===== config.mk =====
export PLATFORM = ihp-sg13g2
export DESIGN_NAME = dm_port_arbiter_flat
export DESIGN_NICKNAME = d
export VERILOG_FILES = /design/src/rtl/dm_port_arbiter_if.sv /design/src/rtl/dm_port_arbiter.sv /design/src/flat_wrapper.sv
export SDC_FILE = /design/constraint.sdc
export NUM_CORES = 1
export LEC_CHECK = 0
export ABC_CLOCK_PERIOD_IN_PS = 1700
export BUFFER_PORTS_ARGS = -buffer_cell sg13g2_buf_2
export CORE_UTILIZATION = 39
export CTS_CLUSTER_SIZE = 8
export DETAILED_ROUTE_END_ITERATION = 8
export PLACE_DENSITY = 0.94
export SLEW_MARGIN = 40
export SYNTH_ARGS = -nofsm -noshare
export SYNTH_HDL_FRONTEND = slang
export SYNTH_SLANG_ARGS = --single-unit

===== constraint.sdc =====
create_clock -name clk -period 1.7 [get_ports clk]
set_input_delay 0.085 -clock clk [delete_from_list [all_inputs] [get_ports clk]]
set_output_delay 0.085 -clock clk [all_outputs]
set_load 0.02 [all_outputs]

===== src/rtl/dm_port_arbiter_if.sv =====
// Data-memory port bundle: CPU and debug requesters plus the MMU side.
// slave: arbiter view; master: requesters/MMU view (fence_busy, m_do in).
interface dm_port_arbiter_if;
  logic        fence_busy;
  logic        cpu_req;
  logic        cpu_we;
  logic [31:0] cpu_addr;
  logic [31:0] cpu_wdata;
  logic [3:0]  cpu_be;
  logic        cpu_signed;
  logic        cpu_gnt;
  logic        cpu_rvalid;
  logic [31:0] cpu_rdata;
  logic        dbg_req;
  logic        dbg_we;
  logic [31:0] dbg_addr;
  logic [31:0] dbg_wdata;
  logic [3:0]  dbg_be;
  logic        dbg_burst;
  logic        dbg_last;
  logic        dbg_gnt;
  logic        dbg_rvalid;
  logic [31:0] dbg_rdata;
  logic [31:0] m_addr;
  logic        m_we;
  logic [31:0] m_di;
  logic [3:0]  m_be;
  logic        m_signed;
  logic [31:0] m_do;

  modport slave (
    input  fence_busy,
    input  cpu_req, cpu_we, cpu_addr,
    input  cpu_wdata, cpu_be, cpu_signed,
    output cpu_gnt, cpu_rvalid, cpu_rdata,
    input  dbg_req, dbg_we, dbg_addr,
    input  dbg_wdata, dbg_be,
    input  dbg_burst, dbg_last,
    output dbg_gnt, dbg_rvalid, dbg_rdata,
    output m_addr, m_we, m_di, m_be, m_signed,
    input  m_do
  );

  modport master (
    output fence_busy,
    output cpu_req, cpu_we, cpu_addr,
    output cpu_wdata, cpu_be, cpu_signed,
    input  cpu_gnt, cpu_rvalid, cpu_rdata,
    output dbg_req, dbg_we, dbg_addr,
    output dbg_wdata, dbg_be,
    output dbg_burst, dbg_last,
    input  dbg_gnt, dbg_rvalid, dbg_rdata,
    input  m_addr, m_we, m_di, m_be, m_signed,
    output m_do
  );
endinterface


===== src/rtl/dm_port_arbiter.sv =====
// Arbitrates the MMU data port between CPU and debug/loader.
// Ports: clk, resetb (sync, active-low), bus (dm_port_arbiter_if.slave),
// conflict_cnt[15:0] only when ARB_PERF_CNT_EN is defined.
module dm_port_arbiter #(
  parameter int unsigned STARVE_LIMIT = 8,
  parameter int unsigned CNT_W        = 4
) (
  input logic               clk,
  input logic               resetb,
  dm_port_arbiter_if.slave  bus
`ifdef ARB_PERF_CNT_EN
  ,
  output logic [15:0]       conflict_cnt
`endif
);

  localparam logic [0:0] IDLE      = 1'b0;
  localparam logic [0:0] DBG_BURST = 1'b1;

  localparam logic [CNT_W-1:0] LIMIT =
    CNT_W'(STARVE_LIMIT);

  logic [0:0]       state_q;
  logic [0:0]       state_d;
  logic [CNT_W-1:0] starve_q;
  logic [CNT_W-1:0] starve_d;
  logic             cpu_rd_q;
  logic             cpu_rd_d;
  logic             dbg_rd_q;
  logic             dbg_rd_d;
  logic             cpu_gnt;
  logic             dbg_gnt;
  logic             starved;

  assign starved = (starve_q == LIMIT);

  // Grants are masked by reset so no write can
  // leak out while resetb is low.
  always_comb begin
    cpu_gnt = 1'b0;
    dbg_gnt = 1'b0;
    if (resetb && !bus.fence_busy) begin
      unique case (state_q)
        DBG_BURST: begin
          dbg_gnt = bus.dbg_req;
        end
        IDLE: begin
          dbg_gnt = bus.dbg_req &
                    (~bus.cpu_req | starved);
          cpu_gnt = bus.cpu_req & ~dbg_gnt;
        end
        default: begin
          cpu_gnt = 1'b0;
          dbg_gnt = 1'b0;
        end
      endcase
    end
  end

  assign bus.cpu_gnt = cpu_gnt;
  assign bus.dbg_gnt = dbg_gnt;

  always_comb begin
    bus.m_addr   = '0;
    bus.m_we     = 1'b0;
    bus.m_di     = '0;
    bus.m_be     = '0;
    bus.m_signed = 1'b0;
    unique case (1'b1)
      cpu_gnt: begin
        bus.m_addr   = bus.cpu_addr;
        bus.m_we     = bus.cpu_we;
        bus.m_di     = bus.cpu_wdata;
        bus.m_be     = bus.cpu_be;
        bus.m_signed = bus.cpu_signed;
      end
      dbg_gnt: begin
        bus.m_addr   = bus.dbg_addr;
        bus.m_we     = bus.dbg_we;
        bus.m_di     = bus.dbg_wdata;
        bus.m_be     = bus.dbg_be;
        bus.m_signed = 1'b0;
      end
      default: begin
        bus.m_addr   = '0;
      end
    endcase
  end

  // Burst ownership is frozen while a fence
  // copy holds the port.
  always_comb begin
    state_d = state_q;
    if (!bus.fence_busy) begin
      unique case (state_q)
        IDLE: begin
          if (dbg_gnt && bus.dbg_burst &&
              !bus.dbg_last)
            state_d = DBG_BURST;
        end
        DBG_BURST: begin
          if ((dbg_gnt && bus.dbg_last) ||
              !bus.dbg_req)
            state_d = IDLE;
        end
        default: state_d = IDLE;
      endcase
    end
  end

  // Only cycles actually lost to the CPU count.
  always_comb begin
    starve_d = starve_q;
    if (dbg_gnt)
      starve_d = '0;
    else if (bus.dbg_req && cpu_gnt && !starved)
      starve_d = starve_q + CNT_W'(1);
  end

  assign cpu_rd_d = cpu_gnt & ~bus.cpu_we;
  assign dbg_rd_d = dbg_gnt & ~bus.dbg_we;

  always_ff @(posedge clk) begin
    if (!resetb) begin
      state_q  <= IDLE;
      starve_q <= '0;
      cpu_rd_q <= 1'b0;
      dbg_rd_q <= 1'b0;
    end else begin
      state_q  <= state_d;
      starve_q <= starve_d;
      cpu_rd_q <= cpu_rd_d;
      dbg_rd_q <= dbg_rd_d;
    end
  end

  assign bus.cpu_rvalid = cpu_rd_q;
  assign bus.dbg_rvalid = dbg_rd_q;
  assign bus.cpu_rdata  = cpu_rd_q ? bus.m_do : '0;
  assign bus.dbg_rdata  = dbg_rd_q ? bus.m_do : '0;

`ifdef ARB_PERF_CNT_EN
  logic [15:0] conflict_q;
  logic [15:0] conflict_d;

  always_comb begin
    conflict_d = conflict_q;
    if (bus.cpu_req && bus.dbg_req &&
        !bus.fence_busy &&
        conflict_q != 16'hFFFF)
      conflict_d = conflict_q + 16'd1;
  end

  always_ff @(posedge clk) begin
    if (!resetb)
      conflict_q <= '0;
    else
      conflict_q <= conflict_d;
  end

  assign conflict_cnt = conflict_q;
`endif

endmodule


===== src/flat_wrapper.sv =====
// flat-port wrapper written by rule: the top's interface ports become plain ports
module dm_port_arbiter_flat 
#(
  parameter int unsigned STARVE_LIMIT = 8,
  parameter int unsigned CNT_W        = 4
)
  (clk, resetb, bus_fence_busy, bus_cpu_req, bus_cpu_we, bus_cpu_addr, bus_cpu_wdata, bus_cpu_be, bus_cpu_signed, bus_cpu_gnt, bus_cpu_rvalid, bus_cpu_rdata, bus_dbg_req, bus_dbg_we, bus_dbg_addr, bus_dbg_wdata, bus_dbg_be, bus_dbg_burst, bus_dbg_last, bus_dbg_gnt, bus_dbg_rvalid, bus_dbg_rdata, bus_m_addr, bus_m_we, bus_m_di, bus_m_be, bus_m_signed, bus_m_do);
  dm_port_arbiter_if bus_i ();
  input logic clk;
  input logic resetb;
  input wire logic [$bits(bus_i.fence_busy)-1:0] bus_fence_busy;
  input wire logic [$bits(bus_i.cpu_req)-1:0] bus_cpu_req;
  input wire logic [$bits(bus_i.cpu_we)-1:0] bus_cpu_we;
  input wire logic [$bits(bus_i.cpu_addr)-1:0] bus_cpu_addr;
  input wire logic [$bits(bus_i.cpu_wdata)-1:0] bus_cpu_wdata;
  input wire logic [$bits(bus_i.cpu_be)-1:0] bus_cpu_be;
  input wire logic [$bits(bus_i.cpu_signed)-1:0] bus_cpu_signed;
  output wire logic [$bits(bus_i.cpu_gnt)-1:0] bus_cpu_gnt;
  output wire logic [$bits(bus_i.cpu_rvalid)-1:0] bus_cpu_rvalid;
  output wire logic [$bits(bus_i.cpu_rdata)-1:0] bus_cpu_rdata;
  input wire logic [$bits(bus_i.dbg_req)-1:0] bus_dbg_req;
  input wire logic [$bits(bus_i.dbg_we)-1:0] bus_dbg_we;
  input wire logic [$bits(bus_i.dbg_addr)-1:0] bus_dbg_addr;
  input wire logic [$bits(bus_i.dbg_wdata)-1:0] bus_dbg_wdata;
  input wire logic [$bits(bus_i.dbg_be)-1:0] bus_dbg_be;
  input wire logic [$bits(bus_i.dbg_burst)-1:0] bus_dbg_burst;
  input wire logic [$bits(bus_i.dbg_last)-1:0] bus_dbg_last;
  output wire logic [$bits(bus_i.dbg_gnt)-1:0] bus_dbg_gnt;
  output wire logic [$bits(bus_i.dbg_rvalid)-1:0] bus_dbg_rvalid;
  output wire logic [$bits(bus_i.dbg_rdata)-1:0] bus_dbg_rdata;
  output wire logic [$bits(bus_i.m_addr)-1:0] bus_m_addr;
  output wire logic [$bits(bus_i.m_we)-1:0] bus_m_we;
  output wire logic [$bits(bus_i.m_di)-1:0] bus_m_di;
  output wire logic [$bits(bus_i.m_be)-1:0] bus_m_be;
  output wire logic [$bits(bus_i.m_signed)-1:0] bus_m_signed;
  input wire logic [$bits(bus_i.m_do)-1:0] bus_m_do;
  assign bus_i.fence_busy = bus_fence_busy;
  assign bus_i.cpu_req = bus_cpu_req;
  assign bus_i.cpu_we = bus_cpu_we;
  assign bus_i.cpu_addr = bus_cpu_addr;
  assign bus_i.cpu_wdata = bus_cpu_wdata;
  assign bus_i.cpu_be = bus_cpu_be;
  assign bus_i.cpu_signed = bus_cpu_signed;
  assign bus_cpu_gnt = bus_i.cpu_gnt;
  assign bus_cpu_rvalid = bus_i.cpu_rvalid;
  assign bus_cpu_rdata = bus_i.cpu_rdata;
  assign bus_i.dbg_req = bus_dbg_req;
  assign bus_i.dbg_we = bus_dbg_we;
  assign bus_i.dbg_addr = bus_dbg_addr;
  assign bus_i.dbg_wdata = bus_dbg_wdata;
  assign bus_i.dbg_be = bus_dbg_be;
  assign bus_i.dbg_burst = bus_dbg_burst;
  assign bus_i.dbg_last = bus_dbg_last;
  assign bus_dbg_gnt = bus_i.dbg_gnt;
  assign bus_dbg_rvalid = bus_i.dbg_rvalid;
  assign bus_dbg_rdata = bus_i.dbg_rdata;
  assign bus_m_addr = bus_i.m_addr;
  assign bus_m_we = bus_i.m_we;
  assign bus_m_di = bus_i.m_di;
  assign bus_m_be = bus_i.m_be;
  assign bus_m_signed = bus_i.m_signed;
  assign bus_i.m_do = bus_m_do;
  dm_port_arbiter #(.STARVE_LIMIT(STARVE_LIMIT), .CNT_W(CNT_W)) u_core (.clk(clk), .resetb(resetb), .bus(bus_i));
endmodule

===== ihp-sg13g2_excerpts/config.mk =====
# Excerpt of ihp-sg13g2/config.mk
# A value set with ?= is a default, which the design's own settings replace.
export DONT_USE_CELLS += \
sg13g2_lgcp_1 \
sg13g2_sighold \
sg13g2_slgcp_1 \
sg13g2_dfrbp_2
export IO_PLACER_V ?= Metal2
export IO_PLACER_H ?= Metal3
export CORE_MARGIN ?= 17.5
export PLACE_DENSITY ?= 0.65
export MIN_ROUTING_LAYER    ?= Metal2
export MAX_ROUTING_LAYER    ?= Metal5

===== ihp-sg13g2_excerpts/tech.lef =====
# Excerpt of ihp-sg13g2/lef/sg13g2_tech.lef
LAYER Metal2
  TYPE ROUTING ;
  DIRECTION VERTICAL ;
  PITCH 0.48 ;
  WIDTH 0.20 ;
END Metal2
LAYER Metal3
  TYPE ROUTING ;
  DIRECTION HORIZONTAL ;
  PITCH 0.42 ;
  WIDTH 0.20 ;
END Metal3
LAYER Metal4
  TYPE ROUTING ;
  DIRECTION VERTICAL ;
  PITCH 0.48 ;
  WIDTH 0.20 ;
END Metal4
LAYER Metal5
  TYPE ROUTING ;
  DIRECTION HORIZONTAL ;
  PITCH 0.42 ;
  WIDTH 0.20 ;
END Metal5
# Excerpt of ihp-sg13g2/lef/sg13g2_stdcell.lef
SITE CoreSite
  CLASS CORE ;
  SIZE 0.48 BY 3.78 ;
END CoreSite

===== ihp-sg13g2_excerpts/setRC.tcl =====
# Excerpt of ihp-sg13g2/setRC.tcl
# kohm/um and pF/um, for estimates until the routed wires are extracted.
set_layer_rc -layer Metal2 -resistance 2.53519E-03 -capacitance 1.69121E-04
set_layer_rc -layer Metal3 -resistance 1.54329E-03 -capacitance 1.82832E-04
set_layer_rc -layer Metal4 -resistance 6.31424E-04 -capacitance 1.66454E-04
set_layer_rc -layer Metal5 -resistance 6.84051E-04 -capacitance 8.57431E-05
set_wire_rc -signal -resistance 2.07259E-03 -capacitance 1.73072E-04
set_wire_rc -clock -resistance 2.48603E-03 -capacitance 1.44812E-04

===== ihp-sg13g2_excerpts/cells.lib =====
/* Parts of the Liberty data used for synthesis and timing (excerpt, values as in the source). It
   holds, for a selection of cell families, the type with the most total area after synthesis of the
   first run. Some cells of the worst setup path after layout of the first run are included. Some of
   that path's arcs have their delay table, with only the index points near the path's slews and
   loads. Of an arc's conditions, only those that set its delay on the path are kept. Other cells,
   attributes and tables are omitted. */
/* ihp-sg13g2/lib/sg13g2_stdcell_typ_1p20V_25C.lib */
library (sg13g2_stdcell_typ_1p20V_25C) {
  delay_model : table_lookup;
  capacitive_load_unit (1,pf);
  leakage_power_unit : "1pW";
  time_unit : "1ns";
  voltage_unit : "1V";
  nom_temperature : 25;
  nom_voltage : 1.2;
  operating_conditions (sg13g2_stdcell_typ_1p20V_25C) {
    process : 1;
    temperature : 25;
    voltage : 1.2;
  }
  lu_table_template (TIMING_DELAY_7x7ds1) {
    variable_1 : input_net_transition;
    variable_2 : total_output_net_capacitance;
  }
  cell (sg13g2_a21o_1) {
    area : 12.7008;
    cell_leakage_power : 158.296;
    pin (X) {
      direction : "output";
      function : "((A1*A2)+B1)";
      timing () {
        related_pin : "A2";
        timing_sense : positive_unate;
        timing_type : combinational;
        when : "!B1";
        cell_rise (TIMING_DELAY_7x7ds1) {
          index_1 ("0.0186, 0.0966, 0.174");
          index_2 ("0.001, 0.0234");
          values ( \
            "0.0846909, 0.155278", \
            "0.117911, 0.188922", \
            "0.142171, 0.214277" \
          );
        }
      }
    }
    pin (A1) {
      direction : "input";
      capacitance : 0.00271758;
    }
    pin (A2) {
      direction : "input";
      capacitance : 0.00280734;
    }
    pin (B1) {
      direction : "input";
      capacitance : 0.00263163;
    }
  }
  cell (sg13g2_and2_1) {
    area : 9.072;
    cell_leakage_power : 137.61;
    pin (X) {
      direction : "output";
      function : "(A*B)";
    }
    pin (A) {
      direction : "input";
      capacitance : 0.00254256;
    }
    pin (B) {
      direction : "input";
      capacitance : 0.00253612;
    }
  }
  cell (sg13g2_buf_1) {
    area : 7.2576;
    pin (X) {
      direction : "output";
      function : "A";
      timing () {
        related_pin : "A";
        timing_sense : positive_unate;
        timing_type : combinational;
        cell_rise (TIMING_DELAY_7x7ds1) {
          index_1 ("0.0966, 0.174, 0.3294, 0.6408");
          index_2 ("0.0234, 0.039, 0.0648");
          values ( \
            "0.149228, 0.192875, 0.26469", \
            "0.170779, 0.214343, 0.286279", \
            "0.202704, 0.246186, 0.317797", \
            "0.249008, 0.292117, 0.363637" \
          );
        }
      }
    }
    pin (A) {
      direction : "input";
      capacitance : 0.00226339;
    }
  }
  cell (sg13g2_buf_2) {
    area : 9.072;
    pin (X) {
      direction : "output";
      function : "A";
      timing () {
        related_pin : "A";
        timing_sense : positive_unate;
        timing_type : combinational;
        cell_rise (TIMING_DELAY_7x7ds1) {
          index_1 ("0.0186, 0.0966, 0.174");
          index_2 ("0.001, 0.0468, 0.078");
          values ( \
            "0.0560683, 0.126202, 0.169967", \
            "0.0935084, 0.164723, 0.20844", \
            "0.117733, 0.190429, 0.234213" \
          );
        }
      }
    }
    pin (A) {
      direction : "input";
      capacitance : 0.00261926;
    }
  }
  cell (sg13g2_dfrbpq_1) {
    area : 48.9888;
    pin (Q) {
      direction : "output";
      function : "IQ";
      timing () {
        related_pin : "CLK";
        timing_sense : non_unate;
        timing_type : rising_edge;
        cell_fall (TIMING_DELAY_7x7ds1) {
          index_1 ("0.0186, 0.0966");
          index_2 ("0.001, 0.0234, 0.039");
          values ( \
            "0.154285, 0.209118, 0.243731", \
            "0.191894, 0.246853, 0.281603" \
          );
        }
      }
    }
    pin (CLK) {
      direction : "input";
      capacitance : 0.00276968;
    }
    pin (D) {
      direction : "input";
      capacitance : 0.00141962;
    }
    pin (RESET_B) {
      direction : "input";
      capacitance : 0.00508666;
    }
    ff (IQ,IQN) {
      clear : "RESET_B'";
      clocked_on : "CLK";
      next_state : "D";
    }
  }
  cell (sg13g2_nand2_1) {
    area : 7.2576;
    cell_leakage_power : 81.2456;
    pin (Y) {
      direction : "output";
      function : "!(A*B)";
    }
    pin (A) {
      direction : "input";
      capacitance : 0.00288593;
    }
    pin (B) {
      direction : "input";
      capacitance : 0.00297812;
    }
  }
  cell (sg13g2_nand2b_2) {
    area : 14.5152;
    pin (Y) {
      direction : "output";
      function : "!(!A_N*B)";
      timing () {
        related_pin : "A_N";
        timing_sense : positive_unate;
        timing_type : combinational;
        cell_fall (TIMING_DELAY_7x7ds1) {
          index_1 ("0.0186, 0.0966");
          index_2 ("0.001, 0.0468");
          values ( \
            "0.0842136, 0.188233", \
            "0.122387, 0.226631" \
          );
        }
      }
    }
    pin (A_N) {
      direction : "input";
      capacitance : 0.00219968;
    }
    pin (B) {
      direction : "input";
      capacitance : 0.00561566;
    }
  }
  cell (sg13g2_nor3_1) {
    area : 9.072;
    cell_leakage_power : 95.0841;
    pin (Y) {
      direction : "output";
      function : "!(A+B+C)";
    }
    pin (A) {
      direction : "input";
      capacitance : 0.00301098;
    }
    pin (B) {
      direction : "input";
      capacitance : 0.00302226;
    }
    pin (C) {
      direction : "input";
      capacitance : 0.00289876;
    }
  }
  cell (sg13g2_nor3_2) {
    area : 16.3296;
    pin (Y) {
      direction : "output";
      function : "!(A+B+C)";
      timing () {
        related_pin : "A";
        timing_sense : negative_unate;
        timing_type : combinational;
        cell_rise (TIMING_DELAY_7x7ds1) {
          index_1 ("0.0186, 0.0966, 0.174");
          index_2 ("0.001, 0.0468");
          values ( \
            "0.0698204, 0.274513", \
            "0.0948904, 0.301871", \
            "0.109775, 0.323608" \
          );
        }
      }
    }
    pin (A) {
      direction : "input";
      capacitance : 0.00575969;
    }
    pin (B) {
      direction : "input";
      capacitance : 0.0057518;
    }
    pin (C) {
      direction : "input";
      capacitance : 0.00557185;
    }
  }
}

== Word-level counts from Yosys, hierarchy flattened ==
Cells that the tools add are included.

* Reductions and logical operators: 12
* Muxes and demuxes: 14
* Eq/ne operators: 1
* Bitwise logic cells: 11
* $add $sub $neg: 1

{| class="wikitable"
|+ Operator list
! cell !! count
|-
| one-hot mux 32 bit (2 select lines) || 2
|-
| two-way mux 32 bit || 2
|-
| one-hot mux 4 bit (2 select lines) || 1
|-
| logical AND 1 bit || 6
|-
| two-way mux 1 bit || 6
|-
| NOT 1 bit || 6
|-
| one-hot mux 1 bit (2 select lines) || 3
|-
| adder 4 x 1 -> 4 bit (second input constant) || 1
|-
| AND 1 bit || 4
|-
| equality test 4 bit (second input constant) || 1
|-
| logical NOT 1 bit || 4
|-
| OR reduction 2 bit || 1
|-
| logical OR 1 bit || 1
|-
| bitwise OR 1 bit || 1
|}

* Output and inout port bits: 138
* Word-level logic and storage cells: 43
* Bits in registers: 7

== Logic depth before layout (Yosys ltp) ==
Gate-level depths: netlist of the first run.

* Word-level depth: 9
* Mapped depth: 6

== Least setup slack after synthesis of the first run ==
No wires, ideal clock.

* Path kind: register to output
* From: register u_core.starve_q[3]
* To: output bus_m_addr[24]
* Path slack: 800 ps
* Arrival: 815 ps
* Cell stages (with the launch flop): 7
* Required time: 1615 ps
* Path buffers: 2
* Cell sequence: dfrbpq_1 nor2b_2 and3_1 nor3_2 buf_8 buf_16 a21o_1

* Longest elaborated chain between the ends: 8
* Elaborated cells between the ends (all ways): 10

{| class="wikitable"
|+ Ends and longest elaborated chain
! what !! RTL line !! RTL
|-
| start, declared || dm_port_arbiter.sv:25 || <nowiki>logic [CNT_W-1:0] starve_q;</nowiki>
|-
| start signal, assigned || dm_port_arbiter.sv:131 || <nowiki>starve_q <= starve_d;</nowiki>
|-
| equality test 4 bit || dm_port_arbiter.sv:35 || <nowiki>assign starved = (starve_q == LIMIT);</nowiki>
|-
| bitwise OR 1 bit || dm_port_arbiter.sv:49 || <nowiki>(~bus.cpu_req | starved);</nowiki>
|-
| AND 1 bit || dm_port_arbiter.sv:48 || <nowiki>dbg_gnt = bus.dbg_req &</nowiki>
|-
| NOT 1 bit || dm_port_arbiter.sv:50 || <nowiki>cpu_gnt = bus.cpu_req & ~dbg_gnt;</nowiki>
|-
| AND 1 bit || dm_port_arbiter.sv:50 ||
|-
| two-way mux 1 bit || dm_port_arbiter.sv:43 || <nowiki>unique case (state_q)</nowiki>
|-
| two-way mux 1 bit || dm_port_arbiter.sv:42 || <nowiki>if (resetb && !bus.fence_busy) begin</nowiki>
|-
| via bus_cpu_gnt || flat_wrapper.sv:18 || <nowiki>output wire logic [$bits(bus_i.cpu_gnt)-1:0] bus_cpu_gnt;</nowiki>
|-
| one-hot mux 32 bit (2 select lines) || dm_port_arbiter.sv:69 || <nowiki>unique case (1'b1)</nowiki>
|-
| end, declared || flat_wrapper.sv:31 || <nowiki>output wire logic [$bits(bus_i.m_addr)-1:0] bus_m_addr;</nowiki>
|}

The timed path passes the listed nets, and every way through them passes these cells.

== Final worst setup path of the first run ==
* From: register u_core.state_q
* To: output bus_m_addr[7]

* Longest elaborated chain between the ends: 4
* Elaborated cells between the ends (all ways): 6

{| class="wikitable"
|+ Ends and longest elaborated chain
! what !! RTL line !! RTL
|-
| start, declared || dm_port_arbiter.sv:23 || <nowiki>logic [0:0] state_q;</nowiki>
|-
| start signal, assigned || dm_port_arbiter.sv:130 || <nowiki>state_q <= state_d;</nowiki>
|-
| NOT 1 bit || dm_port_arbiter.sv:43 ||
|-
| one-hot mux 1 bit (2 select lines) || dm_port_arbiter.sv:43 ||
|-
| two-way mux 1 bit || dm_port_arbiter.sv:42 ||
|-
| one-hot mux 32 bit (2 select lines) * || dm_port_arbiter.sv:69 ||
|}

Every way passes the cells marked *; elsewhere a longest branch is shown, timed or not.

== Use of the excerpt's cells after synthesis of the first run ==
{| class="wikitable"
|+ Cells by type
! cell type !! count !! area (um^2)
|-
| a21o_1 || 69 || 876.4
|-
| nor3_1 || 72 || 653.2
|-
| and2_1 || 66 || 598.8
|-
| nand2_1 || 72 || 522.5
|-
| dfrbpq_1 || 7 || 342.9
|-
| buf_1 || 22 || 159.7
|-
| nand2b_2 || 2 || 29.0
|-
| buf_2 || 2 || 18.1
|-
| nor3_2 || 1 || 16.3
|-
| types not in the excerpt (18) || 42 || 787.4
|-
| all cells || 355 || 4004.4
|}

== Slew, load and delay along the final worst setup path of the first run ==
Loads are pin plus wire capacitance. Wire resistance can move a delay away from a plain table lookup.

* Path kind: register to output
* Clock arrival at the launching flip-flop: 0.1624 ns

{| class="wikitable"
|+ Arc by arc
! cell type !! pins !! edges !! input wire delay (ns) !! slew at the input (ns) !! fanout !! load capacitance (pF) !! arc delay (ns)
|-
| dfrbpq_1 || CLK->Q || rise->fall || 0.0000 || 0.0358 || 2 || 0.0093 || 0.1828
|-
| nand2b_2 || A_N->Y || fall->fall || 0.0001 || 0.0372 || 5 || 0.0282 || 0.1549
|-
| nor3_2 || A->Y || fall->rise || 0.0003 || 0.0950 || 8 || 0.0383 || 0.2626
|-
| buf_1 || A->X || rise->rise || 0.0004 || 0.2662 || 7 || 0.0338 || 0.2182
|-
| buf_1 || A->X || rise->rise || 0.0009 || 0.1445 || 8 || 0.0332 || 0.1894
|-
| a21o_1 || A2->X || rise->rise || 0.0002 || 0.1411 || 1 || 0.0061 || 0.1481
|-
| buf_2 || A->X || rise->rise || 0.0001 || 0.0406 || 1 || 0.0249 || 0.1031
|}

* Arrival: 1.4240 ns
* Required time: 1.6150 ns
* Path slack: 0.1910 ns

==> impl_metrics.toml, run 1 <==
[clocking]
cts_tree = "done"
cts_hold_buf = 0
clk_pin_slew_worst_paths_ns = 0.04
post_cts_resized = 0
cts_buffers = 3
cts_setup_buffers = 0
cts_max_level = 1
clockBufferDepth = 2
clkLatencyLatePin_ns = 0.16
cts-root-buf = "buf_4"
cts_sinks = 7

[sta]
setup_viol = 0
rsz0062_at_grt = "no"
report.final.slew_viol_count = 0
fin_crit_sh = 0.888
hold_viol = 0
max_slew_margin = 0.894
final.min_clock_period_ns = 1.51
worst_pin_slew_ns = 0.266
finClkSkew_ns = 0.00219
fin_tns_setup_ns = 0
drv_fanout = 0
fmaxAchievable_mhz = 663

[cells_and_area]
drive_gt1_frac = 0.471
fin_nets = 876
final_util = 0.673
area_delta_synth_final_pct = 66.5
final_cell_count_no_fill = 697
diodes = 0
fin_area_um2 = 6670

[logic_synthesis]
synth-xor-area-share = 0.0109
yosys.area_share.simple = 0.491
synth_warnings = 1
yosys.area.top_type = "a21o_1"
synth-main-ff-cell = "dfrbpq_1"
synth_compound_area_frac = 0.232
ys_seq_area_frac = 0.0856
syn-instance-count = 355
synth_comb_area_leader = "simple AND/OR/NAND/NOR gates"
ys_types = 27
avgSynthCellArea_um2 = 11.3
synth.top_cell.area_share = 0.219
syn_area_um2 = 4000
synth_commonest_cells = "72 x nand2_1, 72 x nor3_1, 69 x a21o_1"
synth_area_leaders = "a21o_1 22%, nor3_1 16%, and2_1 15%"
muxShareOfSynthArea = 0
ys_ff_latch = 7

[setup_path]
worstPathMaxFanout = 8
path_cells = "nand2b_2 -> nor3_2 -> buf_1 -> buf_1 -> a21o_1 -> buf_2"
r2r_slack_ns = 0.57
critPathMostFrequentCell = "buf_1"
slowest_stage = "nor3_2"
arrival_ns = 1.42
r2r_cells = 6
cpLargestDelayFamily = "buffers and inverters"
startpoint_type = "flip-flop"
worstPathRequired_ns = 1.62
worstReg2RegEnd = "u_core.state_q"
timing.rr.start = "u_core.state_q"
crit_type = "flip-flop to output pin"
cp_num_buf_inv = 3
cp-end-kind = "output pin"
crit_path_max_incr_delay_ns = 0.26

[routing]
detail-route-antenna-nets = 0
wl_per_cell_um = 26.1
dr.pass1.iters = 4
drt_wl_total_mm = 18.2
viasPerCell = 5.26
num_vias = 3668
drc = 0
drtIter0Drc = 261

[floorplanning]
die_area_um2 = 18600
core_area_um2 = 9910
ios = 316
nWellTaps = 0
die-height_um = 136
die_w_um = 136
rows = 26
start_util = 0.404

[min_path]
hold_path_depth = 2
min_to = "u_core.bus.cpu_rvalid"
min_path_type = "primary input to flip-flop"
min_from = "bus_cpu_we"

[power_and_ir_drop]
p_leak_nw = 252
p_int_w = 0.000504
finalPower_w = 0.000764
power_density_nw_per_um2 = 115
p_seq_frac = 0.298
sw_frac_of_total = 0.340
p_sw_w = 0.000260
vdd_drop_max_uv = 3730
power_frac_comb = 0.561
p_clk_frac = 0.141

[global_route]
track_usage = 0.122
grt_pass1_vias = 3452
grt_pass1_wl_mm = 25.3
antenna_found_initial = 0
grt_start_max_net_pins = 9
overflow = 0

[placement]
dp_hpwl_mm = 16.7
port_buffers = 315
post_dp_cell_area_um2 = 6620
dp_cells = 693
gp_congestion = 0.654

[outcome]
status = "finished clean"

[job]
maxCapViolations = 0
==> cell usage in the layout, fill, tap and decap left out, types with 2 or more instances in the layout <==
cell,count
inv_1,3
buf_2,318
buf_4,3
nand2_1,72
and2_1,66
nor2b_2,2
dfrbpq_1,7
nor3_1,72
nor2_1,5
xnor2_1,3
tiehi,7
buf_1,54
o21ai_1,3
a21o_1,69
nand2b_2,2
==> cell families after synthesis <==
family / count (synthesis)
AND/OR/NAND/NOR: 228
flip-flops: 7
AO/OA/AOI/OAI: 74
buffers and inverters: 42
other: 1
XOR/XNOR: 3
==> metrics by stage <==
step | setup WS (ns) | hold WS, ns
after global routing | 0.0656 | 0.0365
after CTS | 0.201 | 0.0382
after global placement | 0.427 | 0.207
after detailed placement | 0.379 | 0.211
after floorplan | 0.800 | 0.135
final | 0.191 | 0.0437
==> power by group through the flow <==
stage	sequential [W]	combinational, W	clock, W
5_1_grt	0.000228	0.000463	0.000122
3_3_place_gp	0.000230	0.000409	0
3_5_place_dp	0.000230	0.000424	0
6_report	0.000228	0.000429	0.000108
2_1_floorplan	0.000230	0.000228	0
4_1_cts	0.000228	0.000426	0.000112
==> worst max-delay path by stage <==
| stage | startpoint | to | slack [ns] | depth (start not counted) |
|---|---|---|---|---|
| floorplan | u_core.starve_q[3] | bus_m_addr[24] | 0.80 | 6 |
| global placement | u_core.state_q | bus_m_addr[12] | 0.43 | 6 |
| detailed placement | resetb | bus_m_di[18] | 0.38 | 9 |
| CTS | u_core.state_q | bus_m_addr[12] | 0.20 | 6 |
| global route | u_core.starve_q[0] | bus_m_addr[17] | 0.07 | 7 |
| finish | u_core.state_q | bus_m_addr[7] | 0.19 | 6 |
==> routing by layer <==
metal   share of wire  up-vias  routed length (µm)  track usage
Metal1              -     1869                   -            -
Metal2           0.50     1665                9030        0.310
Metal3           0.46      134                8440        0.189
Metal4          0.040        0                 734      0.00229
Metal5              0        -                   0            0
==> cell type report <==
class	count	area, µm²
multi-input combinational	305	2940
inverter	2	10.9
clock inverter	1	5.44
tie	7	50.8
fill	546	3240
sequential	7	343
timing repair buffer	372	3280
clock buffer	3	43.5
==> registers in the layout, indices dropped and copies added (netlist names) <==
| name | flops |
|---|---|
| u_core.bus.cpu_rvalid | 1 |
| u_core.bus.dbg_rvalid | 1 |
| u_core.starve_q | 4 |
| u_core.state_q | 1 |
No activity file was read; power rests on OpenSTA's default activity.
==> run 2, diff against run 1 <==
- MAX_ROUTING_LAYER: unset -> Metal4
==> impl_metrics.toml, run 2 (synthesis results as in run 1) <==
[floorplanning]
core_area_um2 = 9910
ios = 316
die-height_um = 136
die_area_um2 = 18600
nWellTaps = 0
start_util = 0.404
rows = 26
die_w_um = 136

[routing]
drtIter0Drc = 290
wl_per_cell_um = 26.0
drt_wl_total_mm = 18.1
viasPerCell = 5.25
dr.pass1.iters = 5
num_vias = 3662
top_layer_used = "Metal4"
wirelength_metal2_mm = 8.84
wl_metal4_um = 890
detail-route-antenna-nets = 0
wl_metal3_mm = 8.41
drc = 0

[cells_and_area]
fin_nets = 876
diodes = 0
top_register = "u_core.starve_q"
drive_gt1_frac = 0.471
largest_reg_flops = 4
area_delta_synth_final_pct = 66.5
final_common_cell = "buf_2"
final_cell_mix = "318 x buf_2, 72 x nand2_1, 72 x nor3_1, 69 x a21o_1, 66 x and2_1"

[global_route]
overflow = 0
antenna_found_initial = 0
grt_pass1_wl_mm = 25.3
grt_pass1_vias = 3489
track_usage = 0.169
grt_start_max_net_pins = 9

[clocking]
cts_setup_buffers = 0
cts_buffers = 3
clk_pin_slew_worst_paths_ns = 0.04
cts_sinks = 7
post_cts_resized = 0
cts_max_level = 1
cts_hold_buf = 0
clkLatencyLatePin_ns = 0.16
clockBufferDepth = 2
cts-root-buf = "buf_4"
cts_tree = "done"

[power_and_ir_drop]
vdd_drop_max_uv = 3730
p_leak_nw = 252
finalPower_w = 0.000764
power_density_nw_per_um2 = 115

[sta]
report.final.slew_viol_count = 0
max_slew_margin = 0.893
whs_ns = 0.0435
final.min_clock_period_ns = 1.50
setup_viol = 0
fin_crit_sh = 0.884
drv_fanout = 0
finClkSkew_ns = 0.00223
fmaxAchievable_mhz = 665
rsz0062_at_grt = "no"
fin_tns_setup_ns = 0
worst_pin_slew_ns = 0.268
hold_viol = 0

[setup_path]
worstPathMaxFanout = 8
startpoint_type = "flip-flop"
worstPathRequired_ns = 1.62
startpoint = "u_core.state_q"
timing.rr.start = "u_core.state_q"
arrival_ns = 1.42
crit_type = "flip-flop to output pin"
cp-end-kind = "output pin"

[outcome]
status = "finished clean"

[min_path]
min_from = "bus_cpu_we"
min_path_type = "primary input to flip-flop"

[placement]
gp_congestion = 0.828
dp_hpwl_mm = 16.7
port_buffers = 315

[job]
maxCapViolations = 0
-- run 2: path summary, 6_finish.rpt --
kind | to | slack, ns | cells after the start
max | bus_m_addr[7] | 0.20 | 6
max reg2reg | u_core.state_q | 0.57 | 6
min reg2reg | u_core.starve_q[3] | 0.33 | 2
min | u_core.bus.cpu_rvalid | 0.04 | 2
-- run 2: cell type report --
| class | count | area, µm² |
|---|---|---|
| Clock buffer | 3 | 43.5 |
| Clock inverter | 1 | 5.44 |
| Fill cell | 546 | 3240 |
| Inverter | 2 | 10.9 |
| Multi-Input combinational cell | 305 | 2940 |
| Sequential cell | 7 | 343 |
| Tie cell | 7 | 50.8 |
| Timing Repair Buffer | 372 | 3280 |
-- run 2: report_power, final --
group / total (W) / switching, W / internal [W]
registers: 0.000228 / 0.00000197 / 0.000226
logic: 0.000429 / 0.000216 / 0.000212
clock network: 0.000108 / 0.0000413 / 0.0000662
total: 0.000764 / 0.000260 / 0.000504
-- run 2: worst max-delay path, cell delays in order, from the launching register on --
cell	delay, ns
dfrbpq_1	0.18
nand2b_2	0.15
nor3_2	0.26
buf_1	0.22
buf_1	0.19
a21o_1	0.15
buf_2	0.10
-- run 2: routing by layer --
layer,vias up,global-route usage
Metal5,-,-
Metal4,0,0.00229
Metal3,145,0.189
Metal2,1649,0.310
Metal1,1868,-
-- run 2: per-stage QoR --
stage	std cells	cell area [µm²]	worst slack (ns)	utilization
3_5_place_dp	693	6620	0.379	0.668
6_report	697	6670	0.197	0.673
3_3_place_gp	693	6620	0.427	0.668
5_1_grt	697	6670	0.0656	0.673
4_1_cts	697	6670	0.201	0.673
2_1_floorplan	361	4050	0.800	-
==> run 3, diff against run 2 <==
- CORE_UTILIZATION: 39 -> 40
- CTS_BUF_LIST: unset -> sg13g2_buf_4
- PLACE_DENSITY: 0.94 -> 0.95
==> impl_metrics.toml, run 3 (synthesis results as in run 1) <==
[routing]
dr.pass1.iters = 5
detail-route-antenna-nets = 0
drtIter0Drc = 323
drc = 0
wirelength_metal2_mm = 9.08
wl_metal3_mm = 8.64
num_vias = 3625
viasPerCell = 5.19
wl_per_cell_um = 26.5
wl_metal4_um = 821
drt_wl_total_mm = 18.5

[clocking]
cts_buffers = 3
post_cts_resized = 0
clockBufferDepth = 2
cts_max_level = 1
cts_tree = "done"
cts_setup_buffers = 0
clkLatencyLatePin_ns = 0.16
cts_hold_buf = 0
clk_pin_slew_worst_paths_ns = 0.04
cts-root-buf = "buf_4"
cts_sinks = 7

[cells_and_area]
area_delta_synth_final_pct = 66.8
top_register = "u_core.starve_q"
largest_reg_flops = 4
final_cell_mix = "318 x buf_2, 72 x nand2_1, 72 x nor3_1, 69 x a21o_1, 66 x and2_1"
final_common_cell = "buf_2"
final_cell_count_no_fill = 699
fin_nets = 878
diodes = 0
drive_gt1_frac = 0.469

[setup_path]
worstPathRequired_ns = 1.62
crit_type = "flip-flop to output pin"
startpoint = "u_core.starve_q[2]"
startpoint_type = "flip-flop"
worstPathMaxFanout = 8
arrival_ns = 1.41
timing.rr.start = "u_core.starve_q[2]"
cp-end-kind = "output pin"
r2r_cells = 6

[sta]
rsz0062_at_grt = "no"
fmaxAchievable_mhz = 671
setup_viol = 0
worst_pin_slew_ns = 0.274
report.final.slew_viol_count = 0
fin_tns_setup_ns = 0
final.min_clock_period_ns = 1.49
finClkSkew_ns = 0.000635
hold_viol = 0
max_slew_margin = 0.891
drv_fanout = 0
fin_crit_sh = 0.877

[min_path]
min_path_type = "primary input to flip-flop"
hold_path_depth = 2
min_from = "bus_cpu_we"

[power_and_ir_drop]
vdd_drop_max_uv = 2080
sw_frac_of_total = 0.344
p_int_w = 0.000505
p_clk_frac = 0.144
p_sw_w = 0.000264
power_density_nw_per_um2 = 115
p_leak_nw = 241
p_seq_frac = 0.296
power_frac_comb = 0.560

[floorplanning]
ios = 316
nWellTaps = 0
rows = 26
die_w_um = 135
start_util = 0.410
core_area_um2 = 9770
die_area_um2 = 18200
die-height_um = 135

[global_route]
grt.busiest_layer = "Metal2"
grt_pass1_wl_mm = 25.8
metal3_usage = 0.201
overflow = 0
grt_start_max_net_pins = 9
grt_pass1_vias = 3507
grt_use_metal2 = 0.317
antenna_found_initial = 0
track_usage = 0.176
use_metal4 = 0.00259

[placement]
dp_hpwl_mm = 17.0
gp_congestion = 0.790
port_buffers = 315
dp_cells = 695

[outcome]
status = "finished clean"

[job]
maxCapViolations = 0
==> run 3: cell count changes in the layout (fill, tap and decap cells not counted), sizes merged <==
cell / change
buf: +2
==> run 3: layout make-up <==
cell class,instances,area (µm²)
Clock buffer,3,43.5
Clock inverter,1,5.44
Fill cell,546,3080
Inverter,2,10.9
Multi-Input combinational cell,305,2940
Sequential cell,7,343
Tie cell,7,50.8
Timing Repair Buffer,374,3290
==> run 3: critical path: stages (launching register included) <==
cell	delay [ns]
dfrbpq_1	0.22
nor2_2	0.07
and3_1	0.10
nor3_2	0.23
buf_2	0.20
buf_1	0.17
a21o_1	0.15
buf_2	0.10
==> run 3: path summary, 6_finish.rpt <==
kind / to / slack, ns
setup / recovery: bus_m_di[16] / 0.21
hold reg to reg: u_core.starve_q[3] / 0.33
setup reg to reg: u_core.bus.cpu_rvalid / 0.54
hold / removal: u_core.bus.cpu_rvalid / 0.04
==> run 3: layer usage <==
metal / up-vias / share of wire
Metal3: 167 / 0.47
Metal2: 1588 / 0.49
Metal5: - / 0
Metal1: 1870 / -
Metal4: 0 / 0.044
==> run 3: power by group through the flow <==
stage	registers, W	clock network [W]	logic [W]
6_report	0.000228	0.000111	0.000431
5_1_grt	0.000228	0.000121	0.000464
4_1_cts	0.000228	0.000112	0.000427
3_5_place_dp	0.000230	0	0.000426
3_3_place_gp	0.000230	0	0.000411
2_1_floorplan	0.000230	0	0.000228
==> run 3: per-stage QoR <==
stage	setup WS, ns	power (W)	instance area, µm²	util	hold slack, ns
after floorplan	0.800	0.000457	4050	-	0.135
after global placement	0.445	0.000641	6630	0.679	0.207
after detailed placement	0.367	0.000656	6630	0.679	0.214
after CTS	0.199	0.000767	6680	0.684	0.0396
after global routing	0.0946	0.000812	6680	0.684	0.0362
final	0.209	0.000769	6680	0.684	0.0428
